[config.mk]
export PLATFORM = ihp-sg13g2
export DESIGN_NAME = snake_body_tracker_flat
export DESIGN_NICKNAME = d
export VERILOG_FILES = /design/src/rtl/snake_body_tracker_pkg.sv /design/src/rtl/snake_body_tracker_if.sv /design/src/rtl/snake_body_tracker_coord_cell_match.sv /design/src/rtl/snake_body_tracker.sv /design/src/flat_wrapper.sv
export SDC_FILE = /design/constraint.sdc
export NUM_CORES = 1
export LEC_CHECK = 0
export BUFFER_PORTS_ARGS = -buffer_cell sg13g2_buf_4
export CAP_MARGIN = 25
export CELL_PAD_IN_SITES_DETAIL_PLACEMENT = 1
export CELL_PAD_IN_SITES_GLOBAL_PLACEMENT = 1
export CORE_UTILIZATION = 41
export DETAILED_ROUTE_END_ITERATION = 8
export PLACE_DENSITY = 0.78
export SYNTH_ARGS = -nofsm -noshare
export SYNTH_HDL_FRONTEND = slang
export SYNTH_HIERARCHICAL = 1
export SYNTH_SLANG_ARGS = --single-unit
[constraint.sdc]
create_clock -name clk -period 9.1 [get_ports clk]
set_input_delay 0.455 -clock clk [delete_from_list [all_inputs] [get_ports clk]]
set_output_delay 0.455 -clock clk [all_outputs]
set_load 0.01 [all_outputs]
[src/rtl/snake_body_tracker_pkg.sv]
// Shared encodings for the snake body tracker: directions, controller states
// and the reset snake placement.
package snake_pkg;

    localparam logic [1:0] DIR_UP    = 2'b00;
    localparam logic [1:0] DIR_RIGHT = 2'b01;
    localparam logic [1:0] DIR_DOWN  = 2'b10;
    localparam logic [1:0] DIR_LEFT  = 2'b11;

    typedef enum logic [1:0] {
        IDLE  = 2'b00,
        SHIFT = 2'b01,
        CHECK = 2'b10,
        DEAD  = 2'b11
    } state_t;

    localparam logic [9:0] RST_HEAD_X = 10'd320;
    localparam logic [9:0] RST_HEAD_Y = 10'd240;
    localparam logic [6:0] RST_LENGTH = 7'd3;

    // Opposite directions differ only in the MSB of the encoding.
    function automatic logic is_reverse(input logic [1:0] req, input logic [1:0] cur);
        return (req ^ cur) == 2'b10;
    endfunction

endpackage

[src/rtl/snake_body_tracker_if.sv]
// Game-side bundle of the snake body tracker: move/grow requests, scan pixel in,
// head/length/status and on_body out.
interface snake_body_tracker_if;
    logic       move_tick;
    logic [1:0] dir;
    logic       grow;
    logic [9:0] pixel_x;
    logic [9:0] pixel_y;
    logic [9:0] head_x;
    logic [9:0] head_y;
    logic [6:0] length;
    logic       busy;
    logic       self_hit;
    logic       wall_hit;
    logic       dead;
    logic       on_body;

    modport master (
        output move_tick, dir, grow, pixel_x, pixel_y,
        input  head_x, head_y, length, busy, self_hit, wall_hit, dead, on_body
    );

    modport slave (
        input  move_tick, dir, grow, pixel_x, pixel_y,
        output head_x, head_y, length, busy, self_hit, wall_hit, dead, on_body
    );
endinterface

[src/rtl/snake_body_tracker_coord_cell_match.sv]
// Tests whether one scan pixel falls inside one STEP x STEP segment cell.
module coord_cell_match #(
    parameter int STEP = 10
) (
    input  logic [9:0] seg_x,
    input  logic [9:0] seg_y,
    input  logic [9:0] pixel_x,
    input  logic [9:0] pixel_y,
    output logic       hit
);
    localparam logic [10:0] STEP11 = 11'(STEP);

    logic [10:0] sx, sy, px, py;

    // 11-bit operands keep seg + STEP from wrapping at the top of the range.
    always_comb begin
        sx  = {1'b0, seg_x};
        sy  = {1'b0, seg_y};
        px  = {1'b0, pixel_x};
        py  = {1'b0, pixel_y};
        hit = (px >= sx) && (px < sx + STEP11) && (py >= sy) && (py < sy + STEP11);
    end
endmodule

[src/rtl/snake_body_tracker.sv]
// Snake segment store with move/grow, wall and self-collision checks and a
// pixel-on-body flag. Define SNAKE_WRAP_EN to wrap at the walls instead of dying.
module snake_body_tracker
    import snake_pkg::*;
#(
    parameter int MAX_LEN = 16,
    parameter int STEP    = 10,
    parameter int X_MAX   = 640,
    parameter int Y_MAX   = 480
) (
    input  logic                 clk,
    input  logic                 rst,
    snake_body_tracker_if.slave  bus
);
    localparam int          IDX_W  = $clog2(MAX_LEN);
    localparam logic [10:0] STEP11 = 11'(STEP);
    localparam logic [10:0] X11    = 11'(X_MAX);
    localparam logic [10:0] Y11    = 11'(Y_MAX);

    state_t       state_q, state_d;
    logic [9:0]   seg_x_q [MAX_LEN];
    logic [9:0]   seg_y_q [MAX_LEN];
    logic [9:0]   seg_x_d [MAX_LEN];
    logic [9:0]   seg_y_d [MAX_LEN];
    logic [6:0]   len_q, len_d;
    logic [6:0]   k_q, k_d;
    logic [1:0]   dir_q, dir_d;
    logic         pend_q, pend_d;
    logic         self_q, self_d;
    logic         wall_q, wall_d;
    logic         on_body_q, on_body_d;

    logic [10:0]  hx, hy;
    logic [9:0]   next_x, next_y;
    logic         at_edge, wall_stop;
    logic [MAX_LEN-1:0] cell_hit;

    // Candidate head position; at_edge marks a step that would leave the field.
    always_comb begin
        hx      = {1'b0, seg_x_q[0]};
        hy      = {1'b0, seg_y_q[0]};
        next_x  = seg_x_q[0];
        next_y  = seg_y_q[0];
        at_edge = 1'b0;
        case (dir_q)
            DIR_UP: begin
                at_edge = hy < STEP11;
                next_y  = at_edge ? 10'(Y_MAX - STEP) : seg_y_q[0] - 10'(STEP);
            end
            DIR_RIGHT: begin
                at_edge = (hx + STEP11) >= X11;
                next_x  = at_edge ? 10'd0 : seg_x_q[0] + 10'(STEP);
            end
            DIR_DOWN: begin
                at_edge = (hy + STEP11) >= Y11;
                next_y  = at_edge ? 10'd0 : seg_y_q[0] + 10'(STEP);
            end
            DIR_LEFT: begin
                at_edge = hx < STEP11;
                next_x  = at_edge ? 10'(X_MAX - STEP) : seg_x_q[0] - 10'(STEP);
            end
        endcase
    end

`ifdef SNAKE_WRAP_EN
    assign wall_stop = 1'b0;
`else
    assign wall_stop = at_edge;
`endif

    always_comb begin
        state_d = state_q;
        seg_x_d = seg_x_q;
        seg_y_d = seg_y_q;
        len_d   = len_q;
        k_d     = k_q;
        dir_d   = dir_q;
        pend_d  = pend_q;
        self_d  = self_q;
        wall_d  = wall_q;
        case (state_q)
            IDLE: begin
                if (bus.move_tick) begin
                    state_d = SHIFT;
                    if (!is_reverse(bus.dir, dir_q)) dir_d = bus.dir;
                end
            end
            SHIFT: begin
                if (wall_stop) begin
                    wall_d  = 1'b1;
                    state_d = DEAD;
                end else begin
                    for (int i = 1; i < MAX_LEN; i++) begin
                        seg_x_d[i] = seg_x_q[i-1];
                        seg_y_d[i] = seg_y_q[i-1];
                    end
                    seg_x_d[0] = next_x;
                    seg_y_d[0] = next_y;
                    if (pend_q) begin
                        pend_d = 1'b0;
                        if (len_q < 7'(MAX_LEN)) len_d = len_q + 7'd1;
                    end
                    k_d     = 7'd1;
                    state_d = CHECK;
                end
            end
            CHECK: begin
                if (seg_x_q[0] == seg_x_q[k_q[IDX_W-1:0]] &&
                    seg_y_q[0] == seg_y_q[k_q[IDX_W-1:0]]) begin
                    self_d  = 1'b1;
                    state_d = DEAD;
                end else if (k_q == len_q - 7'd1) begin
                    state_d = IDLE;
                end else begin
                    k_d = k_q + 7'd1;
                end
            end
            DEAD: begin
            end
        endcase
        // A grow arriving during SHIFT re-arms pending after it is consumed.
        if (bus.grow && state_q != DEAD) pend_d = 1'b1;
    end

    for (genvar i = 0; i < MAX_LEN; i++) begin : g_cell
        logic match;
        coord_cell_match #(.STEP(STEP)) u_match (
            .seg_x   (seg_x_q[i]),
            .seg_y   (seg_y_q[i]),
            .pixel_x (bus.pixel_x),
            .pixel_y (bus.pixel_y),
            .hit     (match)
        );
        assign cell_hit[i] = match && (7'(i) < len_q);
    end

    assign on_body_d = |cell_hit;

    always_ff @(posedge clk or posedge rst) begin
        if (rst) begin
            state_q   <= IDLE;
            len_q     <= RST_LENGTH;
            k_q       <= 7'd1;
            dir_q     <= DIR_RIGHT;
            pend_q    <= 1'b0;
            self_q    <= 1'b0;
            wall_q    <= 1'b0;
            on_body_q <= 1'b0;
            for (int i = 0; i < MAX_LEN; i++) begin
                if (i < int'(RST_LENGTH)) begin
                    seg_x_q[i] <= RST_HEAD_X - 10'(i * STEP);
                    seg_y_q[i] <= RST_HEAD_Y;
                end else begin
                    seg_x_q[i] <= 10'd0;
                    seg_y_q[i] <= 10'd0;
                end
            end
        end else begin
            state_q   <= state_d;
            len_q     <= len_d;
            k_q       <= k_d;
            dir_q     <= dir_d;
            pend_q    <= pend_d;
            self_q    <= self_d;
            wall_q    <= wall_d;
            on_body_q <= on_body_d;
            seg_x_q   <= seg_x_d;
            seg_y_q   <= seg_y_d;
        end
    end

    assign bus.head_x   = seg_x_q[0];
    assign bus.head_y   = seg_y_q[0];
    assign bus.length   = len_q;
    assign bus.busy     = (state_q == SHIFT) || (state_q == CHECK);
    assign bus.dead     = (state_q == DEAD);
    assign bus.self_hit = self_q;
    assign bus.wall_hit = wall_q;
    assign bus.on_body  = on_body_q;
endmodule
[src/flat_wrapper.sv]
// flat-port wrapper written by rule: the top's interface ports become plain ports
module snake_body_tracker_flat import snake_pkg::*;
#(
    parameter int MAX_LEN = 16,
    parameter int STEP    = 10,
    parameter int X_MAX   = 640,
    parameter int Y_MAX   = 480
)
  (clk, rst, bus_move_tick, bus_dir, bus_grow, bus_pixel_x, bus_pixel_y, bus_head_x, bus_head_y, bus_length, bus_busy, bus_self_hit, bus_wall_hit, bus_dead, bus_on_body);
  snake_body_tracker_if bus_i ();
  input  logic clk;
  input  logic rst;
  input wire logic [$bits(bus_i.move_tick)-1:0] bus_move_tick;
  input wire logic [$bits(bus_i.dir)-1:0] bus_dir;
  input wire logic [$bits(bus_i.grow)-1:0] bus_grow;
  input wire logic [$bits(bus_i.pixel_x)-1:0] bus_pixel_x;
  input wire logic [$bits(bus_i.pixel_y)-1:0] bus_pixel_y;
  output wire logic [$bits(bus_i.head_x)-1:0] bus_head_x;
  output wire logic [$bits(bus_i.head_y)-1:0] bus_head_y;
  output wire logic [$bits(bus_i.length)-1:0] bus_length;
  output wire logic [$bits(bus_i.busy)-1:0] bus_busy;
  output wire logic [$bits(bus_i.self_hit)-1:0] bus_self_hit;
  output wire logic [$bits(bus_i.wall_hit)-1:0] bus_wall_hit;
  output wire logic [$bits(bus_i.dead)-1:0] bus_dead;
  output wire logic [$bits(bus_i.on_body)-1:0] bus_on_body;
  assign bus_i.move_tick = bus_move_tick;
  assign bus_i.dir = bus_dir;
  assign bus_i.grow = bus_grow;
  assign bus_i.pixel_x = bus_pixel_x;
  assign bus_i.pixel_y = bus_pixel_y;
  assign bus_head_x = bus_i.head_x;
  assign bus_head_y = bus_i.head_y;
  assign bus_length = bus_i.length;
  assign bus_busy = bus_i.busy;
  assign bus_self_hit = bus_i.self_hit;
  assign bus_wall_hit = bus_i.wall_hit;
  assign bus_dead = bus_i.dead;
  assign bus_on_body = bus_i.on_body;
  snake_body_tracker #(.MAX_LEN(MAX_LEN), .STEP(STEP), .X_MAX(X_MAX), .Y_MAX(Y_MAX)) u_core (.clk(clk), .rst(rst), .bus(bus_i));
endmodule
==> results of run 1 <==
-- per-stage QoR --
stage | instance area (um2) | instances | setup slack (ns)
2_1_floorplan | 54320 | 3885 | 3.211
3_3_place_gp | 55810 | 4204 | 5.815
3_5_place_dp | 55810 | 4204 | 5.746
4_1_cts | 58040 | 4254 | 5.739
5_1_grt | 58040 | 4254 | 5.500
6_report | 58040 | 4254 | 5.691
-- power by group through the flow --
stage                     clock [uW]  combinational [uW]  sequential (uW)
after floorplan                    0                2940             2940
after global placement             0                3640             3150
after detailed placement           0                3720             3160
after CTS                       1220                3750             3150
after global routing            1270                4100             3220
final                           1230                3800             3160
-- state kept, by name, summed over array words and instances, names as in the netlist --
| name | cells |
|---|---|
| u_core/bus.length | 7 |
| u_core/pend_q | 1 |
| u_core/bus.head_x | 9 |
| u_core/seg_x_q | 135 |
| u_core/bus.head_y | 9 |
| u_core/state_q | 2 |
| u_core/bus.wall_hit | 1 |
| u_core/dir_q | 2 |
| u_core/seg_y_q | 135 |
| u_core/bus.on_body | 1 |
| u_core/k_q | 7 |
| u_core/bus.self_hit | 1 |
-- area by class of cell --
class / instances / share of cell area
Timing Repair Buffer: 454 / 0.06364
Multi-Input combinational cell: 3082 / 0.6008
Clock inverter: 1 / 0.0001250
Sequential cell: 310 / 0.2616
Inverter: 308 / 0.02929
Clock buffer: 49 / 0.03829
Tie cell: 50 / 0.006252
-- layout by cell type (no fill, tap or decap), drive strengths merged --
cell,count
nand3,83
a221oi,152
nor3,110
nand2,177
nand2b,204
xnor2,68
a22oi,98
or2,39
and4,20
buf,503
a21o,71
xor2,54
or4,3
and2,62
tielo,50
nor2,306
mux2,268
or3,50
inv,309
a21oi,318
mux4,72
o21ai,467
nor2b,247
nand4,105
nand3b,36
dfrbpq,310
nor4,72
-- worst max-delay path, cell delays in order, from the launching register on --
cell      delay, ns
dfrbpq_1       0.31
buf_1          0.36
buf_1          0.35
buf_1          0.31
mux4_1         0.30
mux2_1         0.12
mux2_1         0.12
xor2_1         0.10
nor2_1         0.19
and4_1         0.20
nand4_1        0.30
buf_1          0.24
a21o_1         0.24
o21ai_1        0.12
-- kinds of logic (layout without fill, tap and decap cells) --
group | Yosys count | count (layout) | share of synthesized area
simple gates | 1514 | 1514 | 0.2606
compound gates | 1106 | 1106 | 0.2117
buf+inv | 443 | 812 | 0.07232
flops | 310 | 310 | 0.2814
other cells | 1 | 50 | 0.0001345
xor+xnor | 122 | 122 | 0.03282
mux | 340 | 340 | 0.1409
-- per-layer routing --
metal / vias up / track usage / part of all wire
Metal2: 14950 / 0.2995 / 0.50
Metal4: 8 / 0.008068 / 0.059
Metal1: 15060 / - / -
Metal5: - / 0 / 0.00019
Metal3: 1132 / 0.1963 / 0.45
-- how the worst max path moves through the flow --
stage | to | cells past startpoint | startpoint
3_5_place_dp | u_core/k_q[5] | 13 | u_core/k_q[1]
2_1_floorplan | u_core/bus.head_x[1] | 1 | rst
5_1_grt | u_core/k_q[3] | 13 | u_core/k_q[1]
4_1_cts | u_core/k_q[5] | 13 | u_core/k_q[1]
3_3_place_gp | u_core/k_q[0] | 13 | u_core/k_q[1]
6_report | u_core/k_q[5] | 13 | u_core/k_q[1]
==> out/qor.yml, run 1 <==
drt:
  viasPerCell: 7.323
  drc: 0
  routed_wirelength_um: 155000
  final_antenna_net_count: 0
  drt-pass1-iter-count: 5
  num_vias: 31150
  route.metal3.wl_um: 69020
  metal2_length_um: 76810
  first_iter_violations: 2374
  wl_per_cell_um: 36.42
  dr_wl_metal4_um: 9090
critical_path:
  start_kind: "flip-flop"
  crit_fanout: 8
  cp-end-kind: "flip-flop"
  crit_arrival_ns: 3.55
  r2r-end: "u_core/k_q[5]"
  r2r-start: "u_core/k_q[1]"
  required_ns: 9.24
  rr_worst_depth: 13
  ff2ff_setup_slack_ns: 5.69
  worstSetupPathType: "flip-flop to flip-flop"
grt:
  overflow: 0
  grt_pass1_vias: 30110
  grtUsageTotal: 0.1234
  antenna_found_initial: 0
  grt_pass1_wl_um: 230800
  grt_max_degree: 9
sta:
  finalClockSkew_ns: 0.007964
  hold_slack_ns: 0.2618
  slew_violations: 0
  maxSlewHeadroom: 0.7324
  rsz0062_at_grt: "no"
  hold_violations: 0
  tightest_slew_ns: 0.6711
  min_period_ns: 3.409
  fmax_mhz: 293.4
  final.setup.tns_ns: 0
  drv_fanout: 0
  setup_viol: 0
  fin_crit_sh: 0.3746
logic_synthesis:
  ys.flop_type: "dfrbpq_1"
  ys_types: 40
  seq_area_frac_synth: 0.2814
  syn-cell-area_um2: 53970
  syn_avg_cell_area_um2: 14.07
  synth_area_leaders: "dfrbpq_1 (28%), mux2_1 (9.0%), o21ai_1 (7.9%)"
  ys_ff_latch: 310
  syn_inst: 3836
  synth_top_area_cell: "dfrbpq_1"
  synth_warnings: 20
  yosysMostFrequentCell: "o21ai_1"
  synth_common_cells: "o21ai_1 (467), dfrbpq_1 (310), a21oi_1 (299), inv_1 (299), nor2_1 (288)"
  yosysTopAreaCellShare: 0.2814
worst_hold_path:
  hold_class: "flip-flop to flip-flop"
  hold_path_depth: 0
  min-delay-start: "u_core/bus.length[5]"
  holdPathEnd: "u_core/bus.length[5]"
die:
  coreArea_um2: 130100
  dieHeight_um: 397.8
  start_util: 0.4147
  dieArea_um2: 158200
  rows: 95
  well_tap_count: 0
  ios: 58
  die_x_um: 397.8
power:
  pwr_density_cell_nw_per_um2: 141.2
  p_sw_uw: 3135
  power.share.combinational: 0.464
  netSwitchingFraction: 0.3826
  p_int_uw: 5055
  peakVddDrop_uv: 3122
  seq_power_share: 0.385
  clkPwrFrac: 0.151
  leakage_uw: 4.364
  power_uw: 8194
cells_and_area:
  num_antenna_cells: 0
  fin_util: 0.4460
  final_layout_size_suffix_gt1_frac: 0.04819
  syn2layout_area_growth_pct: 7.555
  multiInputGateArea_um2: 34870
  num-nets-final: 4280
  nFillCells: 9341
  register_area_um2: 15190
run:
  drv_cap: 0
clocking:
  path_clk_slew_ns: 0.03
  cts-root-buf: "buf_16"
  cts_setup_buffers: 0
  ctsHtreeMaxLevel: 3
  insertion_delay_ns: 0.28
  cts_tree: "built"
  clock-sinks: 310
  ctsResizeCount: 0
  cts_buffer_depth: 3
  cts_buffers: 48
  hold_buffers: 0
placed_design:
  io_buffer_count: 55
  dp_hpwl_um: 124500
  place.gp.congestion: 0.5233
run_status:
  outcome: "complete, no violations"
Note: power is estimated with default switching activity, not from simulation.
==> run 2, diff against run 1 <==
PLACE_DENSITY = 0.81   (was 0.78)
clock period = 2.75 ns   (was 9.1 ns; I/O delays follow)
==> out/qor.yml, run 2 (synthesized netlist as in run 1, its figures left out) <==
cells_and_area:
  layout_common_cells: "o21ai_1 (467), buf_1 (413), dfrbpq_1 (310), a21oi_1 (299), inv_1 (298)"
  syn2layout_area_growth_pct: 9.236
  final_area_um2: 58950
  nFillCells: 9419
  num_antenna_cells: 0
  final_layout_size_suffix_gt1_frac: 0.06295
  mostFrequentLayoutCell: "o21ai_1"
  multiInputGateArea_um2: 34870
  reg_top3: "u_core/seg_x_q (135), u_core/seg_y_q (135)"
  num-nets-final: 4363
  register_area_um2: 15190
power:
  pwr_density_cell_nw_per_um2: 466.5
  netSwitchingFraction: 0.3851
  p_int_uw: 16910
  power_uw: 27500
  leakage_uw: 4.295
  clkPwrFrac: 0.149
  seq_power_share: 0.379
  peakVddDrop_uv: 9690
  power.share.combinational: 0.473
  p_sw_uw: 10590
grt:
  antenna_found_initial: 0
  overflow: 0
  grt_max_degree: 9
  grt_pass1_wl_um: 233700
  grt_pass1_vias: 30260
  grtUsageTotal: 0.1257
placed_design:
  place.gp.congestion: 0.5488
  io_buffer_count: 55
  post-place-ws_ns: 0.3165
  dp_hpwl_um: 127200
  placed_area_um2: 56690
sta:
  min_period_ns: 2.542
  hold_violations: 0
  fin_crit_sh: 0.9242
  slew_violations: 0
  drv_fanout: 0
  rsz0062_at_grt: "no"
  fin_ws_ns: 0.2085
  final.setup.tns_ns: 0
  maxSlewHeadroom: 0.7896
  setup_viol: 0
  tightest_slew_ns: 0.5276
  finalClockSkew_ns: 0.009736
  fmax_mhz: 393.5
die:
  rows: 95
  ios: 58
  start_util: 0.4147
  coreArea_um2: 130100
  dieArea_um2: 158200
  well_tap_count: 0
  die_x_um: 397.8
  dieHeight_um: 397.8
critical_path:
  cpMostUsedCell: "o21ai_1"
  path_cells: "a21o_2, nand3_1, nor2_1, nor3_1, nor4_2, nand4_1, a221oi_1, a21oi_1, nor2b_1, nor3_1, o21ai_1, nor2_1, o21ai_1, o21ai_1, nand4_1"
  crit_arrival_ns: 2.71
  crit_fanout: 8
  rr_worst_depth: 15
  r2r-end: "u_core/bus.on_body"
  r2r-start: "u_core/seg_y_q[61]"
  required_ns: 2.92
  start_kind: "flip-flop"
  cpMaxStageDelayCell: "nand3_1"
  cp-end-kind: "flip-flop"
  ff2ff_setup_slack_ns: 0.21
  max_stage_delay_ns: 0.32
  worstSetupPathType: "flip-flop to flip-flop"
clocking:
  cts-root-buf: "buf_16"
  path_clk_slew_ns: 0.03
  insertion_delay_ns: 0.29
  cts_buffer_depth: 3
  cts_tree: "built"
  ctsHtreeMaxLevel: 3
  ctsResizeCount: 0
  clock-sinks: 310
  cts_buffers: 48
drt:
  drt-pass1-iter-count: 5
  viasPerCell: 7.343
  drc: 0
  final_antenna_net_count: 0
  first_iter_violations: 2490
  routed_wirelength_um: 158400
  route.metal3.wl_um: 69640
  dr_wl_metal4_um: 9591
  wl_per_cell_um: 36.51
  num_vias: 31850
  metal2_length_um: 79030
worst_hold_path:
  min-delay-start: "bus_dir[0]"
  holdPathEnd: "u_core/dir_q[0]"
  hold_class: "input port to flip-flop"
  hold_path_depth: 3
run_status:
  outcome: "complete, no violations"
run:
  drv_cap: 0
-- run 2: cell count changes in the layout (fill, tap and decap cells not counted) --
cell,delta
buf_4,+8
inv_1,-1
buf_2,+51
dlygate4sd3_1,+2
buf_1,+14
buf_8,+8
inv_4,+1
-- run 2: final cells by class --
class,instances,area share
multi-input cells,3082,0.5915
flip-flops and latches,310,0.2576
repair buffers,537,0.07796
clock buffers,49,0.03770
inverters,308,0.02893
tie cells,50,0.006156
clock inverters,1,0.0001231
-- run 2: worst max path at each step --
stage	startpoint	endpoint
6_report	u_core/seg_y_q[61]	u_core/bus.on_body
5_1_grt	u_core/seg_y_q[61]	u_core/bus.on_body
4_1_cts	u_core/k_q[1]	u_core/k_q[6]
3_5_place_dp	bus_pixel_x[2]	u_core/bus.on_body
3_3_place_gp	bus_pixel_x[2]	u_core/bus.on_body
2_1_floorplan	u_core/seg_y_q[62]	u_core/bus.on_body
-- run 2: power groups by stage --
stage | sequential [uW] | clock, uW | combinational, uW
2_1_floorplan | 9630 | 0 | 9720
3_3_place_gp | 10400 | 0 | 12400
3_5_place_dp | 10400 | 0 | 12700
4_1_cts | 10400 | 4060 | 12800
5_1_grt | 10600 | 4230 | 14000
6_report | 10400 | 4090 | 13000
-- run 2: repair_timing --
| action | in CTS | in global routing |
|---|---|---|
| setup buffers | 0 | 0 |
| setup endpoints to repair | 0 | 0 |
| hold buffers | 2 | 0 |
| endpoints found under the hold margin | 2 | 0 |
-- run 2: layer usage --
metal / track usage / part of all wire / up-vias
Metal5: 0 / 0.00062 / -
Metal1: - / - / 15220
Metal3: 0.1952 / 0.44 / 1304
Metal2: 0.3130 / 0.50 / 15310
Metal4: 0.006269 / 0.061 / 17
-- run 2: worst max-delay path: cells and delay by family, from the launching register on --
kind            cells  cell delay [ns]
compound gates      6             0.96
flops               1             0.27
simple gates        9             1.21
-- run 2: per-stage QoR --
stage,cells,hold slack [ns],utilization
2_1_floorplan,3885,0.2483,-
3_3_place_gp,4285,0.2622,0.4356
4_1_cts,4337,0.02203,0.4530
6_report,4337,0.07729,0.4530
5_1_grt,4337,0.03511,0.4530
3_5_place_dp,4285,0.2691,0.4356
==> run 3, diff against run 2 <==
CORE_MARGIN = 20   (was unset)
PLACE_DENSITY = 0.78   (was 0.81)
clock period = 2.95 ns   (was 2.75 ns; I/O delays follow)
==> out/qor.yml, run 3 (synthesized netlist as in run 1, its figures left out) <==
run_status:
  outcome: "complete, no violations"
drt:
  metal2_length_um: 78120
  wl_per_cell_um: 36.35
  highest_layer: "Metal5"
  route.metal3.wl_um: 72140
  viasPerCell: 7.260
  first_iter_violations: 2261
  routed_wirelength_um: 157000
  dr_wl_metal4_um: 6685
  num_vias: 31360
  drt-pass1-iter-count: 5
  drc: 0
  final_antenna_net_count: 0
grt:
  grt_pass1_vias: 30350
  grtUsageTotal: 0.1225
  overflow: 0
  antenna_found_initial: 0
  grt_max_degree: 9
  grt_pass1_wl_um: 232300
cells_and_area:
  num_antenna_cells: 0
  num-nets-final: 4346
  syn2layout_area_growth_pct: 8.772
  reg_top3: "u_core/seg_x_q (135), u_core/seg_y_q (135)"
  layout_common_cells: "o21ai_1 (467), buf_1 (414), dfrbpq_1 (310), a21oi_1 (299), inv_1 (298)"
  fin_util: 0.4511
  multiInputGateArea_um2: 34870
  final_layout_size_suffix_gt1_frac: 0.05903
  register_area_um2: 15190
  nFillCells: 9429
  mostFrequentLayoutCell: "o21ai_1"
critical_path:
  crit_family: "simple AND/OR/NAND/NOR gates"
  crit_buf_inv: 0
  worstSetupPathType: "flip-flop to flip-flop"
  path_cells: "a21o_2, nand3_1, nor2_1, nor3_1, nor4_2, nand4_1, a221oi_1, a21oi_1, nor2b_1, nor3_1, o21ai_1, nor2_1, o21ai_1, o21ai_1, nand4_1"
  crit_arrival_ns: 2.81
  cpMostUsedCell: "o21ai_1"
  max_stage_delay_ns: 0.39
  required_ns: 3.12
  crit_fanout: 8
  crit_cells: 15
  r2r-start: "u_core/seg_y_q[61]"
  rr_worst_depth: 15
  cp-startpoint: "u_core/seg_y_q[61]"
  cpMaxStageDelayCell: "a221oi_1"
  start_kind: "flip-flop"
  cp-end-kind: "flip-flop"
die:
  rows: 95
  die_x_um: 402.8
  dieArea_um2: 162300
  well_tap_count: 0
  ios: 58
  dieHeight_um: 402.8
  start_util: 0.4147
  coreArea_um2: 130100
clocking:
  cts_setup_buffers: 0
  insertion_delay_ns: 0.29
  ctsResizeCount: 0
  cts-root-buf: "buf_16"
  ctsHtreeMaxLevel: 3
  path_clk_slew_ns: 0.03
  hold_buffers: 1
  cts_buffers: 48
  cts_buffer_depth: 3
  cts_tree: "built"
  clock-sinks: 310
sta:
  hold_violations: 0
  hold_slack_ns: 0.08592
  drv_fanout: 0
  setup_viol: 0
  slew_violations: 0
  min_period_ns: 2.640
  fin_crit_sh: 0.8950
  fin_ws_ns: 0.3097
  tightest_slew_ns: 0.5956
  finalClockSkew_ns: 0.01127
  rsz0062_at_grt: "no"
  fmax_mhz: 378.7
  final.setup.tns_ns: 0
  maxSlewHeadroom: 0.7625
worst_hold_path:
  hold_path_depth: 3
  hold_class: "input port to flip-flop"
  min-delay-start: "bus_dir[0]"
placed_design:
  post-place-ws_ns: 0.2923
  dp_hpwl_um: 126100
  place.gp.congestion: 0.5251
  io_buffer_count: 55
power:
  leakage_uw: 4.315
  pwr_density_cell_nw_per_um2: 433.6
  peakVddDrop_uv: 7236
run:
  drv_cap: 0
## run 3: changes by cell type in the layout (fill, tap and decap cells not counted), sizes merged
cell | previous run | this run
buf | 584 | 567
## run 3: cell type report
cell class	instances	share of cell area
Clock buffer	49	0.03786
Clock inverter	1	0.0001236
Inverter	308	0.02905
Multi-Input combinational cell	3082	0.5940
Sequential cell	310	0.2587
Tie cell	50	0.006182
Timing Repair Buffer	520	0.07403
## run 3: path summary, 6_finish.rpt
path                       slack [ns]                   end
max                              0.31    u_core/bus.on_body
min                              0.09       u_core/dir_q[0]
max reg2reg                      0.31    u_core/bus.on_body
min reg2reg                      0.27  u_core/bus.length[6]
max in group asynchronous        1.78   u_core/seg_y_q[104]
min in group asynchronous        0.31   u_core/seg_x_q[127]
## run 3: worst register-to-register path, delay by kind of cell (launching register included)
family	cells	stage delay (ns)
DFF	1	0.27
AOI/OAI and AO/OA	6	1.05
and+or+nand+nor	9	1.20
## run 3: power by group
part	switching [uW]	internal, uW
combinational	6410	5460
sequential	1960	7820
clock	1380	2420
total	9750	15700
## run 3: per-stage QoR
stage	area [um2]	total power, uW	std cells
floorplan	54330	18040	3885
global placement	56440	21100	4268
detailed placement	56440	21400	4268
CTS	58690	25240	4319
global route	58700	26720	4320
finish	58700	25450	4320
## run 3: metal layers
metal,global-route usage,vias up
Metal2,0.2955,15170
Metal4,0.003344,7
Metal1,-,15180
Metal3,0.2002,1009
Metal5,0,-
